File: src/rtl/tff_counter_bank_if.sv
// Control/status bundle for tff_counter_bank: mode and load controls in,
// register state and status flags out.
interface tff_counter_bank_if #(
    parameter int WIDTH = 8
);
    logic             en;
    logic [1:0]       mode;
    logic [WIDTH-1:0] t;
    logic             load;
    logic [WIDTH-1:0] load_val;
    logic [WIDTH-1:0] q;
    logic             tc;
    logic             wrap;

    modport master (
        output en, mode, t, load, load_val,
        input  q, tc, wrap
    );

    modport slave (
        input  en, mode, t, load, load_val,
        output q, tc, wrap
    );
endinterface

File: src/rtl/tff_counter_bank.sv
// WIDTH-bit register of toggle cells acting either as a per-bit toggle bank
// or as a modulo-MOD up/down counter with optional saturation.
module tff_counter_bank #(
    parameter int WIDTH    = 8,
    parameter int MOD      = 256,
    parameter int SATURATE = 0
) (
    input  logic                clk,
    input  logic                rst_sync,
    tff_counter_bank_if.slave   bus
);
    typedef enum logic [1:0] {
        MODE_TOGGLE = 2'b00,
        MODE_UP     = 2'b01,
        MODE_DOWN   = 2'b10,
        MODE_HOLD   = 2'b11
    } mode_e;

    localparam logic [WIDTH:0]   MAX_C = (WIDTH+1)'(MOD - 1);
    localparam logic [WIDTH-1:0] MAX_Q = MAX_C[WIDTH-1:0];

    logic [WIDTH-1:0] q_r;
    logic             wrap_r;
    logic [WIDTH-1:0] next_s;
    logic             wrap_next_s;
    logic [WIDTH-1:0] tog_s;
    logic [WIDTH:0]   q_ext_s;
    logic [WIDTH:0]   inc_s;
    logic [WIDTH:0]   dec_s;
    logic [WIDTH:0]   ld_ext_s;
    logic             tc_s;
    mode_e            mode_s;

    assign mode_s   = mode_e'(bus.mode);
    assign q_ext_s  = {1'b0, q_r};
    assign ld_ext_s = {1'b0, bus.load_val};
    // One extra bit keeps the carry out of q+1 and the borrow out of q-1 visible.
    assign inc_s    = q_ext_s + (WIDTH+1)'(1);
    assign dec_s    = q_ext_s - (WIDTH+1)'(1);

    // Next-state selection: load beats the mode operation, en gates the mode.
    always_comb begin
        next_s      = q_r;
        wrap_next_s = 1'b0;
        if (bus.load) begin
            if ((mode_s == MODE_UP) || (mode_s == MODE_DOWN)) begin
                next_s = (ld_ext_s > MAX_C) ? MAX_Q : bus.load_val;
            end else begin
                next_s = bus.load_val;
            end
        end else if (bus.en) begin
            case (mode_s)
                MODE_TOGGLE: begin
                    next_s = q_r ^ bus.t;
                end
                MODE_UP: begin
                    if (inc_s > MAX_C) begin
                        if (SATURATE != 0) begin
                            next_s = MAX_Q;
                        end else begin
                            next_s      = {WIDTH{1'b0}};
                            wrap_next_s = 1'b1;
                        end
                    end else begin
                        next_s = inc_s[WIDTH-1:0];
                    end
                end
                MODE_DOWN: begin
                    // Borrow out of the extended subtract means q was zero.
                    if (dec_s[WIDTH]) begin
                        if (SATURATE != 0) begin
                            next_s = {WIDTH{1'b0}};
                        end else begin
                            next_s      = MAX_Q;
                            wrap_next_s = 1'b1;
                        end
                    end else if (q_ext_s > MAX_C) begin
                        next_s = MAX_Q;
                    end else begin
                        next_s = dec_s[WIDTH-1:0];
                    end
                end
                MODE_HOLD: begin
                    next_s = q_r;
                end
                default: begin
                    next_s = q_r;
                end
            endcase
        end else begin
            next_s = q_r;
        end
    end

    // Each cell toggles exactly where the next value differs from the current one.
    assign tog_s = q_r ^ next_s;

    // Toggle-cell register and wrap pulse, synchronous reset has top priority.
    always_ff @(posedge clk) begin
        if (rst_sync) begin
            q_r    <= {WIDTH{1'b0}};
            wrap_r <= 1'b0;
        end else begin
            q_r    <= q_r ^ tog_s;
            wrap_r <= wrap_next_s;
        end
    end

    // Terminal count looks at the current mode, not at en.
    always_comb begin
        tc_s = 1'b0;
        case (mode_s)
            MODE_UP:   tc_s = (q_ext_s == MAX_C);
            MODE_DOWN: tc_s = (q_r == {WIDTH{1'b0}});
            default:   tc_s = 1'b0;
        endcase
    end

    assign bus.q    = q_r;
    assign bus.wrap = wrap_r;
    assign bus.tc   = tc_s;
endmodule
File: src/flat_wrapper.sv
// flat-port wrapper written by rule: the top's interface ports become plain ports
module tff_counter_bank_flat 
#(
    parameter int WIDTH    = 8,
    parameter int MOD      = 256,
    parameter int SATURATE = 0
)
  (clk, rst_sync, bus_en, bus_mode, bus_t, bus_load, bus_load_val, bus_q, bus_tc, bus_wrap);
  tff_counter_bank_if #(.WIDTH(WIDTH)) bus_i ();
  input  logic clk;
  input  logic rst_sync;
  input wire logic [$bits(bus_i.en)-1:0] bus_en;
  input wire logic [$bits(bus_i.mode)-1:0] bus_mode;
  input wire logic [$bits(bus_i.t)-1:0] bus_t;
  input wire logic [$bits(bus_i.load)-1:0] bus_load;
  input wire logic [$bits(bus_i.load_val)-1:0] bus_load_val;
  output wire logic [$bits(bus_i.q)-1:0] bus_q;
  output wire logic [$bits(bus_i.tc)-1:0] bus_tc;
  output wire logic [$bits(bus_i.wrap)-1:0] bus_wrap;
  assign bus_i.en = bus_en;
  assign bus_i.mode = bus_mode;
  assign bus_i.t = bus_t;
  assign bus_i.load = bus_load;
  assign bus_i.load_val = bus_load_val;
  assign bus_q = bus_i.q;
  assign bus_tc = bus_i.tc;
  assign bus_wrap = bus_i.wrap;
  tff_counter_bank #(.WIDTH(WIDTH), .MOD(MOD), .SATURATE(SATURATE)) u_core (.clk(clk), .rst_sync(rst_sync), .bus(bus_i));
endmodule
File: config.mk
export PLATFORM = asap7
export DESIGN_NAME = tff_counter_bank_flat
export DESIGN_NICKNAME = d
export VERILOG_FILES = /design/src/rtl/tff_counter_bank_if.sv /design/src/rtl/tff_counter_bank.sv /design/src/flat_wrapper.sv
export SDC_FILE = /design/constraint.sdc
export NUM_CORES = 1
export LEC_CHECK = 0
export BUFFER_PORTS_ARGS = -buffer_cell BUFx4_ASAP7_75t_R
export CELL_PAD_IN_SITES_DETAIL_PLACEMENT = 1
export CELL_PAD_IN_SITES_GLOBAL_PLACEMENT = 1
export CORE_ASPECT_RATIO = 0.75
export CORE_UTILIZATION = 39
export CORNER = BC
export DETAILED_ROUTE_END_ITERATION = 8
export PLACE_DENSITY = 0.88
export RECOVER_POWER = 25
export SETUP_SLACK_MARGIN = 10.0
export SYNTH_ARGS = -nofsm -noshare
export SYNTH_HDL_FRONTEND = slang
export SYNTH_SLANG_ARGS = --single-unit
File: constraint.sdc
# times in ps, capacitances in fF
create_clock -name clk -period 290 [get_ports clk]
set_clock_uncertainty 20 [all_clocks]
set_input_delay 14.5 -clock clk [delete_from_list [all_inputs] [get_ports clk]]
set_output_delay 14.5 -clock clk [all_outputs]
set_load 1 [all_outputs]
Yosys cells after proc, flatten, opt, wreduce, memory -nomap -nowiden. Cells that the tools add are included.

Reductions and logical operators: 4. Div/mod/pow operators: 0. Equal/unequal tests: 4. Bitwise gates (word level): 4. Multiply operators: 0. Shifts and indexed selects: 0. Add/subtract/negate cells: 2. Multiplexer cells: 12. Order comparisons: 3.

Operator list (count): 8-bit two-way mux (7); 8-bit case mux with 4 select lines (1); 8-bit bitwise XOR (3); 8-bit > comparator (second input constant) (2); 8-bit by 1-bit adder with 9-bit output (second input constant) (1); 9-bit by 8-bit > comparator with 1-bit output (second input constant) (1); 8-bit by 1-bit subtractor with 9-bit output (second input constant) (1); 8-bit equality test (second input constant) (1); 8-bit logical NOT (1); 2-bit equality test (second input constant) (2); 1-bit case mux with 2 select lines (2); 3-bit OR reduction (1); 2-bit by 1-bit equality test with 1-bit output (second input constant) (1); 2-bit logical NOT (1); 1-bit two-way mux (2); 1-bit logical OR (1); 1-bit inverter (1).

Bits in read-only memories: 0. Latch bits: 0. Bits in writable memories: 0. Word-level logic and storage cells: 31. Output and inout port bits: 10. Flip-flop bits (word level): 9. Memories kept: 0. Input bits: 22.

Logic depth before layout (Yosys ltp). Gate-level depths: netlist of the first run.

Word-level depth: 8. Depth in mapped cells: 6. Depth with buffers taken out: 5.

Worst setup path before layout of the first run. Ideal clock, no wire load.

Path kind: register to register. Start point: register u_core.q_r[0] (netlist: u_core.bus.q[0]). End point: register u_core.q_r[7] (netlist: u_core.bus.q[7]). Cell stages (with the launch flop): 7. Period minus slack after synthesis: 204.4 ps. Arrival time: 174.3 ps. Buffers on the path: 1. Library setup time: 10.1 ps. Path slack: 85.6 ps. Required time: 259.9 ps. Path through: DFFHQNx1 > BUFx6f > AND4x2 > AND5x1 > XNOR2x2 > AO21x1 > OA211x2.

Cells in the longest elaborated chain, start to end: 8. Elaborated cells between the ends (all ways): 12. Those cells by class: add/sub: 2; order compare: 2; mux: 6; bitwise: 2.

Ends and longest elaborated chain: start, declared (RTL line tff_counter_bank.sv:22) `logic [WIDTH-1:0] q_r;`; start signal, assigned (RTL line tff_counter_bank.sv:101) `q_r <= {WIDTH{1'b0}};`; start signal, assigned (RTL line tff_counter_bank.sv:104) `q_r <= q_r ^ tog_s;`; 8-bit by 1-bit adder with 9-bit output, or another cell as far along (RTL line tff_counter_bank.sv:38) `assign inc_s = q_ext_s + (WIDTH+1)'(1);`; 9-bit by 8-bit > comparator with 1-bit output / 8-bit two-way mux (equally long branches) (RTL line tff_counter_bank.sv:57, tff_counter_bank.sv:77); 8-bit two-way mux (on tied branches) (RTL line tff_counter_bank.sv:57, tff_counter_bank.sv:70); 8-bit case mux with 4 select lines (*) (RTL line tff_counter_bank.sv:52) `case (mode_s)`; 8-bit two-way mux (*) (RTL line tff_counter_bank.sv:51) `end else if (bus.en) begin`; 8-bit two-way mux (*) (RTL line tff_counter_bank.sv:45) `if (bus.load) begin`; 8-bit bitwise XOR (*) (RTL line tff_counter_bank.sv:96) `assign tog_s = q_r ^ next_s;`; 8-bit bitwise XOR (*) (RTL line tff_counter_bank.sv:104).

Every way passes the cells marked *; elsewhere a longest branch is shown, timed or not. A chain may end at the register's enable or synchronous reset.

Final worst setup path of the first run.
Start point: register u_core.q_r[0] (netlist: u_core.bus.q[0]). End point: output port bus_tc.

Cells in the longest elaborated chain, start to end: 2. Elaborated cells between the ends (all ways): 3. Those cells by class: eq/ne: 1; mux: 1; reduce/logical: 1.

Ends and longest elaborated chain: 8-bit equality test / 8-bit logical NOT (equally long branches) (RTL line tff_counter_bank.sv:113, tff_counter_bank.sv:114); 1-bit case mux with 2 select lines (*) (RTL line tff_counter_bank.sv:112) `case (mode_s)`; end, declared (RTL line flat_wrapper.sv:18) `output wire logic [$bits(bus_i.tc)-1:0] bus_tc;`.

Marks and branches as above.

==> impl_metrics.tcl, run 1 <==
set metrics [dict create \
    status "complete, no violations" \
    dp_hpwl_um 273.2 \
    netlist_instances 118 \
    synth_ff_type "DFFHQNx1" \
    ant_nets 0 \
    num_antenna_cells 0 \
    initial_core_util_pct 40.51 \
    hold_viol 0 \
    dieHeight_um 7.015 \
    use_m4_pct 2.406 \
    clockRootBuffer "BUFx2" \
    finalCritPeriodShare_pct 86.23 \
    rows 18 \
    path_cells "AND4x2 > AND5x1 > AND3x1 > OR2x6 > BUFx4" \
    clock_latency_ps 29 \
    routed_wl_um 349 \
    use_m2_pct 15.86 \
    placed_area_sq_um 16.56 \
    grt_pass1_wl_um 577 \
    cts_tree "built" \
    syn-cell-area_sq_um 13.08 \
    drt_iter0_drc 39 \
    regToRegSetupSlack_ps 76 \
    track_usage_pct 7.302 \
    clock.fmax_mhz 3999 \
    min_from "bus_en" \
    r2r-start "u_core.bus.q[0]$_SDFF_PP0_" \
    period_minus_slack_ps 250.1 \
    drive_gt1_share_pct 44.30 \
    worst_slew_pin_slew_ps 52.09 \
    avgViaCountPerCell 6.805 \
    power.total_mw 0.1593 \
    arrival_ps 216 \
    worst-setup-path-type "flip-flop to primary output" \
    synth.avg_cell_area_sq_um 0.1108 \
    slew_violations 0 \
    grt.overflow.total 0 \
    whs_ps 1.806 \
    drcViolationCount 0 \
    grt_max_degree 18 \
    dp.cells 178 \
    max_stage_delay_ps 59 \
    max_slew_margin_pct 83.72 \
    setup_violations 0 \
    grt_pass1_vias 1262 \
    cts_buffer_depth 2 \
    maxCapViolCount 0 \
    synth_fp_nets 140 \
    post_drt_wl_per_cell_um 1.886 \
    top_usage_layer "M2" \
    place_congestion 0.4947 \
    r2r_end "u_core.bus.wrap$_SDFF_PP0_" \
    hold_depth 3 \
    cpMaxStageDelayCell "DFFHQNx1" \
    coreArea_sq_um 32.28 \
    area_growth_pct 30.33 \
    fin_setup_tns_ps 0 \
    via_count 1259 \
    cts.repair.resized 0 \
    rsz0062_at_grt "false" \
    finalWorstSetupSlack_ps 39.94 \
    hp-class "primary input to flip-flop" \
    ys_ff_latch 9 \
    ios 32 \
    place_ws_ps 72.05 \
    first_pass_iters 2 \
    fin_cells 185 \
    path_clk_slew_ps 15 \
    cp-end-kind "primary output" \
    yosysUniqueCellTypes 29 \
    cts_sinks 9 \
    p_leak_nw 10.94 \
    ir_drop_mv 1.674 \
    path_delay_family "simple AND/OR/NAND/NOR gates" \
    startpoint "u_core.bus.q[0]$_SDFF_PP0_" \
    numPortBuffers 31 \
    r2r_cells 5 \
    mostFrequentLayoutCell "BUFx4" \
    final_nets 172 \
    holdPathEnd "u_core.bus.q[1]$_SDFF_PP0_" \
    final_cell_mix "BUFx4, INVx1, OR3x1" \
    fillCellCount 266 \
    path_max_fanout 9 \
    design_area_sq_um 17.04 \
    cp_data_required_time_ps 256 \
    die_area_sq_um 60.93 \
    synth-async-reset-ratio_pct 0 \
    m3_usage_pct 15.04 \
    p_per_area_nw_per_um2 9345 \
    cts_made_buffers 3 \
    htree_num_levels 1 \
    final_util_pct 52.80 \
    die_x_um 8.686 \
    ys_seq_area_share_pct 20.07 \
    cp_num_buf_inv 1 \
    start_kind "flip-flop" \
    ys.warnings.count 1 \
]
[cell usage after synthesis (2+ instances only)]
cell type / n / area share, %
BUFx3: 2 / 1.3
NAND2x1: 2 / 1.3
NOR2x1: 7 / 4.7
BUFx2: 2 / 1.1
AO21x1: 6 / 4.0
XNOR2x2: 4 / 4.9
AND4x1: 4 / 3.1
AO32x1: 6 / 5.4
AOI21x1: 3 / 2.7
OA21x2: 3 / 2.3
DFFHQNx1: 9 / 20
AND3x1: 7 / 4.7
OR3x1: 11 / 7.4
OR2x2: 3 / 2.0
AND4x2: 2 / 1.8
INVx1: 15 / 5.0
AND2x2: 8 / 5.4
BUFx6f: 2 / 2.2
AND5x1: 5 / 4.5
OR4x1: 4 / 3.1
OA211x2: 5 / 4.5
[worst max-delay path by stage]
stage,end,slack [ps],cells after the start
global placement,u_core.bus.q[7]$_SDFF_PP0_,75,5
detailed placement,u_core.bus.wrap$_SDFF_PP0_,72,5
floorplan,u_core.bus.q[7]$_SDFF_PP0_,86,6
finish,bus_tc,40,5
CTS,bus_tc,41,5
global route,bus_tc,36,5
[kinds of logic after synthesis]
group	count (synthesis)	share of synthesized area, %
buffers and inverters	23	11.04
XOR/XNOR	4	4.905
flip-flops	9	20.07
AND/OR/NAND/NOR	54	39.24
AO/OA/AOI/OAI	28	24.75
[metal layers]
| metal | vias to the layer above | wire, um |
|---|---|---|
| M1 | 495 | - |
| M7 | - | 0 |
| M6 | 0 | 0 |
| M3 | 76 | 169 |
| M2 | 664 | 134 |
| M4 | 24 | 31 |
| M5 | 0 | 13 |
[report_power, final]
part | total (mW) | internal [mW] | leakage, nW | switching [mW]
Clock | 0.0366 | 0.0183 | 0.174 | 0.0183
Sequential | 0.0589 | 0.0517 | 1.45 | 0.00714
Combinational | 0.0639 | 0.0374 | 9.32 | 0.0265
[worst reg2reg max path, stage delays in order, from the launching register on]
cell and delay (ps):
DFFHQNx1 59, AND4x2 38, AND5x1 35, AND3x1 22, OR2x6 16, OA211x2 19
[area by class of cell]
class	count	area, sq um	share of cell area (%)
inverter	16	0.7144	4.192
timing repair buffer	34	3.353	19.67
clock buffer	4	0.2916	1.711
sequential	9	2.624	15.40
multi-input combinational	86	9.010	52.87
tap	36	1.050	6.159
[state kept, by name, summed over array words and instances, names as in the netlist]
signal and cells:
u_core.bus.wrap 1, u_core.bus.q 8
[what timing repair did]
item,4_1_cts,5_1_grt
hold endpoints to repair,2,0
setup buffers,0,0
hold buffers,3,0
Note: power is estimated with default switching activity, not from simulation.
==> run 2, diff against run 1 <==
- ABC_AREA: not set -> 1
- CTS_CLUSTER_DIAMETER: not set -> 30
- PLACE_DENSITY: 0.88 -> 0.83
==> impl_metrics.tcl, run 2 <==
set metrics [dict create \
    status "complete, no violations" \
    avgViaCountPerCell 5.950 \
    r2r-start "u_core.bus.q[1]$_SDFF_PP0_" \
    grt.overflow.total 0 \
    grt_pass1_wl_um 683 \
    routed_wl_um 409 \
    cts_sinks 9 \
    slew_violations 0 \
    r2r_end "u_core.bus.q[5]$_SDFF_PP0_" \
    num_antenna_cells 0 \
    wl_m4_um 36 \
    fillCellCount 323 \
    placed_area_sq_um 20.94 \
    synth-async-reset-ratio_pct 0 \
    cpMaxStageDelayCell "DFFHQNx1" \
    dieHeight_um 7.754 \
    synth.top_cell.area_share_pct 15.24 \
    p_leak_nw 14.62 \
    place_congestion 0.5036 \
    drcViolationCount 0 \
    wl_m3_um 193 \
    p_sw_share_pct 39.54 \
    highest_layer "M5" \
    worst-setup-path-type "flip-flop to primary output" \
    via_count 1422 \
    drt_iter0_drc 10 \
    max_slew_margin_pct 78.79 \
    synthTopCellsByArea "DFFHQNx1, NAND2x1, OAI21x1" \
    track_usage_pct 7.355 \
    design_area_sq_um 22.89 \
    period_minus_slack_ps 234.5 \
    p_seq_share_pct 30.2 \
    synthTopCellsByCount "NAND2x1, OAI21x1, AOI21x1" \
    crit_end "bus_tc" \
    cts_tree "built" \
    worst_slew_pin_slew_ps 67.88 \
    cp.depth 7 \
    hp-class "primary input to flip-flop" \
    ys_ff_latch 9 \
    initial_core_util_pct 39.89 \
    first_pass_iters 3 \
    whs_ps 2.010 \
    ant_nets 0 \
    path_delay_family "simple AND/OR/NAND/NOR gates" \
    final_nets 220 \
    hold_viol 0 \
    dp_hpwl_um 325.7 \
    path_clk_slew_ps 16 \
    regToRegSetupSlack_ps 93 \
    synth_fp_nets 166 \
    cp_num_buf_inv 2 \
    ys.warnings.count 1 \
    final_cell_mix "BUFx4, BUFx2, NAND2x1" \
    rsz0062_at_grt "false" \
    ios 32 \
    numPortBuffers 31 \
    die_area_sq_um 75.00 \
    grt_pass1_vias 1471 \
    synth_ff_type "DFFHQNx1" \
    start_kind "flip-flop" \
    yosysUniqueCellTypes 29 \
    combPwrFrac_pct 50.0 \
    yosysMostFrequentCell "NAND2x1" \
    arrival_ps 200 \
    setup_violations 0 \
    grt_max_degree 11 \
    cp_data_required_time_ps 256 \
    post_drt_wl_per_cell_um 1.711 \
    coreArea_sq_um 43.17 \
    cp-end-kind "primary output" \
    maxCapViolCount 0 \
    clock.fmax_mhz 4264 \
    synth_area_leader_cell "DFFHQNx1" \
    power_switching_mw 0.07564 \
    startpoint "u_core.bus.q[1]$_SDFF_PP0_" \
    rows 21 \
    netlist_instances 144 \
    largest_reg_flops 8 \
    synth.avg_cell_area_sq_um 0.1196 \
    htree_num_levels 1 \
    p_clk_share_pct 19.8 \
    crit_path_frequent_cell "NAND2x2" \
    mostFrequentLayoutCell "BUFx4" \
    max_stage_delay_ps 55 \
    cts_made_buffers 3 \
    path_cells "NAND2x2 > NOR2x2 > NAND2x2 > INVx4 > NAND2x2 > OAI21x1 > BUFx4" \
    ir_drop_mv 2.410 \
    clock_latency_ps 30 \
    fin_setup_tns_ps 0 \
    clockRootBuffer "BUFx2" \
    p_per_area_nw_per_um2 8358 \
    die_x_um 9.672 \
    area_growth_pct 32.94 \
    p_int_mw 0.1157 \
    path_max_fanout 6 \
    r2r_cells 8 \
    drive_gt1_share_pct 49.24 \
    syn-cell-area_sq_um 17.22 \
    cts_buffer_depth 2 \
    postCtsSetupBuffers 0 \
    finalCritPeriodShare_pct 80.87 \
    ys_seq_area_share_pct 15.24 \
    wl_m2_um 167 \
]
==> run 2: cell count changes in the layout (fill, tap and decap cells not counted), moves of 7 or more <==
cell     change
BUFx2       +20
NAND2x1     +18
OAI21x1     +13
OR3x1       -11
AOI21x1      +8
NAND2x2      +7
==> run 2: stage by stage <==
stage | power [mW] | setup WS (ps) | instances | utilization, %
final | 0.1913 | 55.48 | 239 | 53.02
after global routing | 0.1972 | 48.75 | 239 | 53.02
after CTS | 0.1917 | 55.71 | 239 | 53.23
after detailed placement | 0.1479 | 89.93 | 211 | 48.50
after global placement | 0.1466 | 93.69 | 211 | 48.50
after floorplan | 0.1276 | 106.7 | 144 | -
==> run 2: cell type report <==
class                      instances  area [sq um]  share of cell area, %
clock buffer                       4        0.2916                  1.274
tap                               42         1.225                  5.350
sequential                         9         2.624                  11.46
inverter                          20         1.108                  4.841
timing repair buffer              55         4.913                  21.46
multi-input combinational        109         12.73                  55.60
==> run 2: tightest hold or removal path: stages <==
cell     delay (ps)
BUFx4            17
AND3x1           20
OAI21x1           7
NAND2x1           6
==> run 2: timing repair <==
action	CTS	global route
hold buffers	24	0
gates resized for setup	0	0
endpoints found under the hold margin	8	0
==> run 2: logic make-up (layout without fill, tap and decap cells) <==
group / after synthesis / after routing / synth area share (%)
and+or+nand+nor: 54 / 54 / 35.22
AOI/OAI and AO/OA: 47 / 47 / 31.50
DFF: 9 / 9 / 15.24
xor gates and xnor gates: 8 / 8 / 7.536
buffers and inverters: 26 / 79 / 10.50
==> run 2: worst min-delay path by stage <==
stage / from / to / cells after the start
finish: bus_en / u_core.bus.q[6]$_SDFF_PP0_ / 4
global route: bus_en / u_core.bus.q[7]$_SDFF_PP0_ / 4
CTS: bus_en / u_core.bus.q[6]$_SDFF_PP0_ / 4
detailed placement: rst_sync / u_core.bus.q[0]$_SDFF_PP0_ / 2
global placement: rst_sync / u_core.bus.q[0]$_SDFF_PP0_ / 2
floorplan: bus_load_val[1] / u_core.bus.q[1]$_SDFF_PP0_ / 2
==> run 2: routing by layer <==
layer  GRT usage [%]  vias up
M1                 -      576
M2             16.26      768
M3             15.13       63
M4             3.088       15
M5             1.172        0
M6                 0        0
M7                 0        -
==> run 2: power groups by stage <==
stage | Combinational [mW] | Clock (mW) | Sequential [mW]
floorplan | 0.0714 | 0 | 0.0562
global placement | 0.0874 | 0 | 0.0592
detailed placement | 0.0884 | 0 | 0.0595
CTS | 0.0962 | 0.0376 | 0.0580
global route | 0.0998 | 0.0393 | 0.0581
finish | 0.0956 | 0.0380 | 0.0578
